<file path="config.mk">
export PLATFORM = ihp-sg13g2
export DESIGN_NAME = cam_client
export DESIGN_NICKNAME = d
export VERILOG_FILES = /design/src/rtl/cam_pkg.sv /design/src/rtl/cam_alloc.sv /design/src/rtl/cam_client.sv
export SDC_FILE = /design/constraint.sdc
export NUM_CORES = 1
export LEC_CHECK = 0
export ABC_AREA = 1
export ABC_CLOCK_PERIOD_IN_PS = 1500
export BUFFER_PORTS_ARGS = -buffer_cell sg13g2_buf_2
export CORE_MARGIN = 24
export CORE_UTILIZATION = 55
export DETAILED_ROUTE_END_ITERATION = 12
export PLACE_DENSITY = 0.81
export REMOVE_ABC_BUFFERS = 1
export SYNTH_ARGS = -nofsm -noshare
export SYNTH_HDL_FRONTEND = slang
export SYNTH_SLANG_ARGS = --single-unit
</file>
<file path="constraint.sdc">
create_clock -name clk -period 1.5 [get_ports clk]
set_clock_uncertainty 0.1 [all_clocks]
set_input_delay 0.225 -clock clk [delete_from_list [all_inputs] [get_ports clk]]
set_output_delay 0.225 -clock clk [all_outputs]
set_load 0.1 [all_outputs]
</file>
<file path="src/rtl/cam_pkg.sv">
// Shared definitions for the CAM request-side controller: op encodings,
// FSM state type and default geometry of the attached CAM.
package cam_pkg;

  localparam int CAM_NB_MEM    = 12;
  localparam int CAM_SIZE_ADDR = 4;
  localparam int CAM_KEY_W     = 8;
  localparam int CAM_IDX_W     = 5;

  localparam logic CAM_OP_LOOKUP = 1'b0;
  localparam logic CAM_OP_INSERT = 1'b1;

  typedef enum logic [2:0] {
    ST_IDLE,
    ST_LOOKUP,
    ST_CAPTURE,
    ST_WRITE,
    ST_RESP
  } cam_state_e;

endpackage

</file>
<file path="src/rtl/cam_alloc.sv">
// Slot allocator for cam_client: append-only write pointer, saturating
// occupancy count, per-entry valid bitmap and hit qualification of a CAM
// index against that bitmap. Only reset empties the table.
module cam_alloc
  import cam_pkg::*;
#(
  parameter int NB_MEM    = CAM_NB_MEM,
  parameter int SIZE_ADDR = CAM_SIZE_ADDR
) (
  input  logic                 clk,
  input  logic                 rst_n,
  input  logic                 i_alloc,
  input  logic [SIZE_ADDR-1:0] i_query_idx,
  output logic [SIZE_ADDR-1:0] o_ptr,
  output logic                 o_full,
  output logic                 o_query_valid
);

  localparam logic [SIZE_ADDR:0]   LP_NB_MEM = (SIZE_ADDR + 1)'(NB_MEM);
  localparam logic [SIZE_ADDR-1:0] LP_LAST   = SIZE_ADDR'(NB_MEM - 1);

  logic [SIZE_ADDR-1:0] r_ptr;
  logic [SIZE_ADDR:0]   r_count;
  logic [NB_MEM-1:0]    r_valid;

  // Claim the slot under the pointer on every granted allocation.
  always_ff @(posedge clk) begin
    // NOTE: the valid bitmap is reset, not the CAM array itself; clearing
    // these few bits is what makes every stale CAM entry invisible.
    if (!rst_n) begin
      r_ptr   <= '0;
      r_count <= '0;
      r_valid <= '0;
    end else if (i_alloc && !o_full) begin
      r_valid[r_ptr] <= 1'b1;
      r_count        <= r_count + 1'b1;
      if (r_ptr != LP_LAST) begin
        r_ptr <= r_ptr + 1'b1;
      end
    end
  end

  assign o_ptr         = r_ptr;
  assign o_full        = (r_count == LP_NB_MEM);
  assign o_query_valid = ({1'b0, i_query_idx} < LP_NB_MEM) ? r_valid[i_query_idx] : 1'b0;

endmodule

</file>
<file path="src/rtl/cam_client.sv">
// Request-side controller for a 12-entry, 8-bit CAM. Accepts LOOKUP/INSERT
// requests, sequences the CAM pins, allocates slots sequentially and
// returns hit/index/full on a valid/ready response channel.
// Build option: define CAM_CLIENT_DEDUP_EN to make INSERT search first and
// return the existing index instead of writing a duplicate.
module cam_client
  import cam_pkg::*;
#(
  parameter int NB_MEM    = CAM_NB_MEM,
  parameter int SIZE_ADDR = CAM_SIZE_ADDR
) (
  input  logic                 clk,
  input  logic                 rst_n,
  input  logic                 req_valid,
  output logic                 req_ready,
  input  logic                 req_op,
  input  logic [7:0]           req_key,
  output logic                 rsp_valid,
  input  logic                 rsp_ready,
  output logic                 rsp_hit,
  output logic [SIZE_ADDR:0]   rsp_idx,
  output logic                 rsp_full,
  output logic                 cam_enable,
  output logic                 cam_write,
  output logic [SIZE_ADDR:0]   cam_addr,
  output logic [7:0]           cam_data,
  input  logic [SIZE_ADDR:0]   cam_out,
  input  logic                 cam_found
);

  localparam logic [SIZE_ADDR:0] LP_NB_MEM = (SIZE_ADDR + 1)'(NB_MEM);

  cam_state_e r_state;
  cam_state_e w_next_state;

  logic                 r_op;
  logic [7:0]           r_key;
  logic                 r_rsp_hit;
  logic [SIZE_ADDR:0]   r_rsp_idx;
  logic                 r_rsp_full;

  logic                 w_rsp_load;
  logic                 w_rsp_hit_d;
  logic [SIZE_ADDR:0]   w_rsp_idx_d;
  logic                 w_rsp_full_d;
  logic                 w_alloc;
  logic [SIZE_ADDR-1:0] w_ptr;
  logic                 w_full;
  logic                 w_valid_at;
  logic                 w_hit;
  logic                 w_accept;

  cam_alloc #(
    .NB_MEM    (NB_MEM),
    .SIZE_ADDR (SIZE_ADDR)
  ) u_alloc (
    .clk           (clk),
    .rst_n         (rst_n),
    .i_alloc       (w_alloc),
    .i_query_idx   (cam_out[SIZE_ADDR-1:0]),
    .o_ptr         (w_ptr),
    .o_full        (w_full),
    .o_query_valid (w_valid_at)
  );

  // Ready is held low while reset is asserted so every output reads 0.
  assign req_ready = (r_state == ST_IDLE) && rst_n;
  assign w_accept  = req_valid && req_ready;
  assign w_hit     = cam_found && (cam_out < LP_NB_MEM) && w_valid_at;

  assign rsp_valid = (r_state == ST_RESP);
  assign rsp_hit   = r_rsp_hit;
  assign rsp_idx   = r_rsp_idx;
  assign rsp_full  = r_rsp_full;

  // State register.
  always_ff @(posedge clk) begin
    // NOTE: sequential state uses non-blocking assignments so every flop
    // samples the pre-edge values, independent of statement order.
    if (!rst_n) begin
      r_state <= ST_IDLE;
    end else begin
      r_state <= w_next_state;
    end
  end

  // Next-state, CAM pin drive and response-load decisions.
  always_comb begin
    // NOTE: every output of this block gets a default first, so no path
    // through the case statement can leave one unassigned and infer a latch.
    w_next_state = r_state;
    w_rsp_load   = 1'b0;
    w_rsp_hit_d  = 1'b0;
    w_rsp_idx_d  = '0;
    w_rsp_full_d = 1'b0;
    w_alloc      = 1'b0;
    cam_enable   = 1'b0;
    cam_write    = 1'b0;
    cam_addr     = '0;
    cam_data     = '0;
    case (r_state)
      ST_IDLE: begin
        if (w_accept) begin
`ifdef CAM_CLIENT_DEDUP_EN
          w_next_state = ST_LOOKUP;
`else
          if (req_op == CAM_OP_INSERT) begin
            if (w_full) begin
              w_next_state = ST_RESP;
              w_rsp_load   = 1'b1;
              w_rsp_full_d = 1'b1;
            end else begin
              w_next_state = ST_WRITE;
            end
          end else begin
            w_next_state = ST_LOOKUP;
          end
`endif
        end
      end
      ST_LOOKUP: begin
        cam_enable   = 1'b1;
        cam_data     = r_key;
        w_next_state = ST_CAPTURE;
      end
      ST_CAPTURE: begin
        if ((r_op == CAM_OP_LOOKUP) || w_hit) begin
          w_next_state = ST_RESP;
          w_rsp_load   = 1'b1;
          w_rsp_hit_d  = w_hit;
          w_rsp_idx_d  = w_hit ? {1'b0, cam_out[SIZE_ADDR-1:0]} : '0;
        end else if (w_full) begin
          w_next_state = ST_RESP;
          w_rsp_load   = 1'b1;
          w_rsp_full_d = 1'b1;
        end else begin
          w_next_state = ST_WRITE;
        end
      end
      ST_WRITE: begin
        cam_write    = 1'b1;
        cam_addr     = {1'b0, w_ptr};
        cam_data     = r_key;
        w_alloc      = 1'b1;
        w_next_state = ST_RESP;
        w_rsp_load   = 1'b1;
        w_rsp_idx_d  = {1'b0, w_ptr};
      end
      ST_RESP: begin
        if (rsp_ready) begin
          w_next_state = ST_IDLE;
        end
      end
      default: w_next_state = ST_IDLE;
    endcase
  end

  // Latch the accepted request; these are always written before use.
  always_ff @(posedge clk) begin
    if (w_accept) begin
      r_op  <= req_op;
      r_key <= req_key;
    end
  end

  // Response registers: loaded on entry to RESP, cleared on handshake.
  always_ff @(posedge clk) begin
    if (!rst_n) begin
      r_rsp_hit  <= 1'b0;
      r_rsp_idx  <= '0;
      r_rsp_full <= 1'b0;
    end else if (w_rsp_load) begin
      r_rsp_hit  <= w_rsp_hit_d;
      r_rsp_idx  <= w_rsp_idx_d;
      r_rsp_full <= w_rsp_full_d;
    end else if (rsp_valid && rsp_ready) begin
      r_rsp_hit  <= 1'b0;
      r_rsp_idx  <= '0;
      r_rsp_full <= 1'b0;
    end
  end

endmodule
</file>
# Yosys cells after proc, flatten, opt, wreduce, memory -nomap -nowiden
# Cells that the tools add are included.
[classes] order_cmp=5 add_sub_neg=2 bitwise_logic=2 reduce_logical=14 n_eq_ne=8 mux=32
[ops] op="$mux W1" n=15
[ops] op="$mux W3" n=5
[ops] op="$pmux W3 S5" n=1
[ops] op="$mux W4" n=3
[ops] op="$or A12 B12 Y12" n=1
[ops] op="$lt A4 B5 Y1 const B" n=2
[ops] op="$mux W5" n=2
[ops] op="$mux W8" n=1
[ops] op="$pmux W4 S2" n=1
[ops] op="$logic_and A1 B1 Y1" n=7
[ops] op="$eq A3 B2 Y1 const B" n=2
[ops] op="$add A5 B1 Y5 const B" n=1
[ops] op="$eq A5 B4 Y1 const B" n=1
[ops] op="$lt A5 B4 Y1 const B" n=1
[ops] op="$add A4 B1 Y4 const B" n=1
[ops] op="$bmux W1 S4" n=1
[ops] op="$demux W1 S4" n=1
[ops] op="$ge A4 B1 Y1 const B" n=1
[ops] op="$lt A4 B4 Y1 const B" n=1
[ops] op="$ne A4 B4 Y1 const B" n=1
[ops] op="$reduce_and A2 Y1" n=2
[ops] op="$eq A3 B1 Y1 const B" n=1
[ops] op="$eq A3 B3 Y1 const B" n=1
[ops] op="$logic_not A3 Y1" n=1
[ops] op="9 further kinds" n=9
[totals] output_inout_bits=24 inputBits=19 ff_bits=40 elab_cells=72

# Longest topological paths before layout
[depth] word_depth=8 mapped_depth=13 depth_no_buf=12

# Hierarchy
# A second synthesis with hierarchy kept.
[hier_totals] hier_cells=271 area_unflattened_um2=3868.3
[modules_own_cells] mod="cam_alloc" area_per_inst_um2=2035.8 cells_per_inst=146 n_inst=1 seq_area_each_um2=1028.8
[modules_own_cells] mod="cam_client" area_per_inst_um2=1832.5 cells_per_inst=125 n_inst=1 seq_area_each_um2=881.8

# Worst setup path after synthesis
# No wires, ideal clock.
[synth_timing] path_kind="register -> register" startpoint="register r_state[0]" endpoint="register r_rsp_idx[1], in the netlist rsp_idx[1]" setup_ns=0.126 path_buffers=0 t_arrival_ns=1.691 path_slack_ns=-0.417 t_required_ns=1.274 path_stages_with_launch=9 synth_period_minus_slack_ns=1.917 cell_sequence="dfrbpq_1 > inv_2 > nor2_2 > inv_4 > nor2_2 > inv_2 > nor2b_1 > a21oi_1 > a21oi_1"
[synth_between] elab_chain_cells=6
[synth_rtl] element="start: declaration" line="cam_client.sv:33" text="cam_state_e r_state;"
[synth_rtl] element="start signal: assignment" line="cam_client.sv:83" text="r_state <= w_next_state;"
[synth_rtl] element="$logic_not A3 Y1" line="cam_client.sv:67, cam_client.sv:101"
[synth_rtl] element="$logic_and A1 B1 Y1" line="cam_client.sv:67" text="assign req_ready = (r_state == ST_IDLE) && rst_n;"
[synth_rtl] element="$logic_and A1 B1 Y1" line="cam_client.sv:68" text="assign w_accept = req_valid && req_ready;"
[synth_rtl] element="$mux W1" line="cam_client.sv:103" text="if (w_accept) begin"
[synth_rtl] element="$pmux W1 S3" line="cam_client.sv:101" text="case (r_state)"
[synth_rtl] element="$mux W5 or $reduce_bool A2 Y1 (tied branches)"
[synth_rtl] element="end signal: assignment" line="cam_client.sv:174" text="r_rsp_idx <= w_rsp_idx_d;"
[synth_rtl] element="end: declaration" line="cam_client.sv:39" text="logic [SIZE_ADDR:0] r_rsp_idx;"
# Parallel ways exist; a longest one is shown, timed or not.
# A chain may end at the register's enable or synchronous reset.

# Worst setup path in the final report
[layout_timing] startpoint="register r_state[0]" endpoint="output cam_addr[1]"
[layout_between] elab_chain_cells=2
[layout_rtl] element="$eq A3 B2 Y1" line="cam_client.sv:101"
[layout_rtl] element="$mux W4" line="cam_client.sv:101"
[layout_rtl] element="end: declaration" line="cam_client.sv:25" text="output logic [SIZE_ADDR:0] cam_addr,"
# Every way passes these cells.

==> summary.md <==
| Metric | Value |
|---|---|
| DP HPWL | `5.45 mm` |
| Syn Area/Cell | `15.5 µm²` |
| Row cnt | `20` |
| Fin nets | `346` |
| Synth warnings | `1` |
| First-pass GRT wire length | `10.3 mm` |
| Core area | `6130 µm²` |
| Crit start category | `flip-flop` |
| Final hold vios | `0` |
| VDD IR max | `8520 µV` |
| Sequential area share after synthesis | `52.7%` |
| Final Power | `3.08 mW` |
| Routed WL | `6.54 mm` |
| Clock slew at reported path FFs | `0.04 ns` |
| DRT iter0 DRCs | `76` |
| Max-fanout violation count | `0` |
| FF+latch count, synth | `39` |
| Cell Pwr Density | `694 nW/µm²` |
| Die X | `129 µm` |
| Vias in the first global route | `1,734` |
| Area of the mapped netlist | `3620 µm²` |
| Required @ worst endpoint | `1.17 ns` |
| Clock sinks | `39` |
| R2r worst-path depth | `7` |
| Ratio of cells with drive above 1 in the final layout | `20.9%` |
| Post-DR wirelength/cell | `20.1 µm` |
| Internal power | `2.15 mW` |
| I/O pins | `43` |
| Area contributors post-synth | `dfrbpq_1 (53%), a21oi_1 (8.0%), nand3_1 (5.0%)` |
| Clock latency on the worst-skew pair | `0.21 ns` |
| Vias | `1,676` |
| Max-Cap Viols | `0` |
| CTS tree | `built` |
| Max clock buf depth | `2` |
| Tap cells | `0` |
| Crit Path Class | `reg -> out` |
| Initial antenna violation count | `0` |
| Final min period | `1.40 ns` |
| Seq pwr share | `55.2%` |
| Hold Crit Endpoint | `u_alloc.o_ptr[0]` |
| CTS H-tree lvls | `3` |
| Relative slew slack | `86.1%` |
| Clock root buffer | `buf_4` |
| GRT Residual Overflow | `0` |
| Sw frac | `30.2%` |
| Fin crit share | `93.2%` |
| Num CTS Buffers | `9` |
| RR Endpoint | `rsp_idx[0]` |
| Die height | `129 µm` |
| Worst EP arrival | `1.07 ns` |
| Diode count | `0` |
| Top cell type's share of synthesized area | `52.7%` |
| Least-Margin Pin Slew | `0.347 ns` |
| Max Clock Freq | `715 MHz` |
| Routed Antenna Nets | `0` |
| Post-DR vias/cell | `5.14` |
| Yosys top cell by area | `dfrbpq_1` |
| Area Growth Syn to Fin | `22.6%` |
| P_sw | `0.930 mW` |
| Combinational power share | `30.5%` |
| Placed cell areas | `4280 µm²` |
| Flop2flop setup slack | `0.15 ns` |
| DRC Markers | `0` |
| Startpoint of the worst hold path | `rst_n` |
| Die Area | `16,700 µm²` |
| Max Slew Vio Count | `0` |
| Pin count of the biggest net entering global routing | `9` |
| Yosys cell types | `27` |
| Hold Path Depth | `3` |
| Status | `finished, final reports clean` |
| Initial Util | `59.1%` |
| RePlAce Congestion | `0.491` |
| Total Routing Usage GR | `5.63%` |
| Post-CTS Hold Buffers | `0` |
| Synth Instances | `234` |
| Final Instance Area | `4440 µm²` |
| Worst setup EP type | `output port` |
| # setup viols final | `0` |
| Leakage | `124 nW` |
| Clock Power Share | `14.3%` |
| Drt first pass iters | `4` |
| Most frequent cells in the layout | `dfrbpq_1 (39), tiehi (39), buf_2 (37)` |
| R2R Path Start | `u_alloc.r_count[2]` |
| Number of port buffers | `40` |
| Ys flop type | `dfrbpq_1` |
| Worst hold path class | `in -> reg` |
| Crit Path Max Fanout | `5` |
==> cell usage after synthesis (3+ instances only) <==
cell and n:
nor2b_1 13, nor2_1 23, a21oi_1 32, o21ai_1 7, mux2_1 8, dfrbpq_1 39
nand3_1 20, nor2_2 7, nand2_1 23, nand4_1 3, nor3_1 7, inv_1 25
inv_2 4, buf_1 4
==> how the worst max path moves through the flow <==
stage                             startpoint           to  slack [ns]  cells after the start
final                             r_state[0]  cam_addr[1]        0.10                      7
after global placement            cam_out[0]   rsp_idx[3]        0.15                     10
after detailed placement          cam_out[0]   rsp_idx[0]        0.08                     10
after global routing      u_alloc.r_count[2]   rsp_idx[0]      -0.004                      7
after CTS                         r_state[0]  cam_addr[3]        0.06                      7
after floorplan                        rst_n     rsp_full       -0.44                      9
==> per-stage QoR <==
step	utilization, %	hold slack [ns]	setup slack [ns]	setup TNS, ns	cells
after floorplan	-	0.161	-0.439	-7.20	266
after global placement	69.8	0.173	0.151	0	316
after detailed placement	69.8	0.180	0.0778	0	316
after CTS	72.0	0.0843	0.0603	0	326
after global routing	72.4	0.0743	-0.00394	-0.00394	326
final	72.4	0.0923	0.102	0	326
==> metal layers <==
layer | GRT usage, % | routed length (µm)
Metal4 | 0 | 156
Metal2 | 15.5 | 3840
Metal5 | 0 | 0
Metal3 | 7.94 | 2540
==> power groups by stage <==
stage	registers [mW]	logic [mW]	clock network, mW
6_report	1.70	0.941	0.440
5_1_grt	1.71	1.01	0.495
4_1_cts	1.70	0.948	0.454
3_5_place_dp	1.72	0.944	0
3_3_place_gp	1.71	0.933	0
2_1_floorplan	1.71	0.753	0
==> final cells by class <==
type	instances	area, µm²
clock buffer	9	131
clock inverter	1	5.44
tie	41	298
fill	305	1690
multi-input combinational	155	1450
timing repair buffer	50	461
sequential	39	1910
inverter	31	187
==> worst max-delay path, cell delays in order, from the launching register on <==
cell and delay [ns]:
dfrbpq_1 0.21, inv_2 0.05, nor2_2 0.07, inv_4 0.04, nor2_2 0.06, inv_2 0.07
nor2b_1 0.11, buf_2 0.25
==> timing repair <==
action,4_1_cts,5_1_grt
hold endpoints to repair,0,0
gates resized for setup,0,4
endpoints found under the setup margin,0,3
setup buffers,0,0
==> kinds of logic (layout without fill, tap and decap cells) <==
family	count (synthesis)	after routing	synth area share, %
and+or+nand+nor	107	107	25.8
DFF	39	39	52.7
other	2	41	0.401
muxes	8	8	4.01
buffers and inverters	38	91	6.86
AOI/OAI and AO/OA	40	40	10.2
==> sequential cells by signal (all words and copies together), names as in the netlist <==
name and cells:
r_key 8, r_op 1, r_state 3, rsp_full 1, rsp_hit 1, rsp_idx 4, u_alloc.o_ptr 4, u_alloc.r_count 5
u_alloc.r_valid 12
No activity file was read; power rests on OpenSTA's default activity.
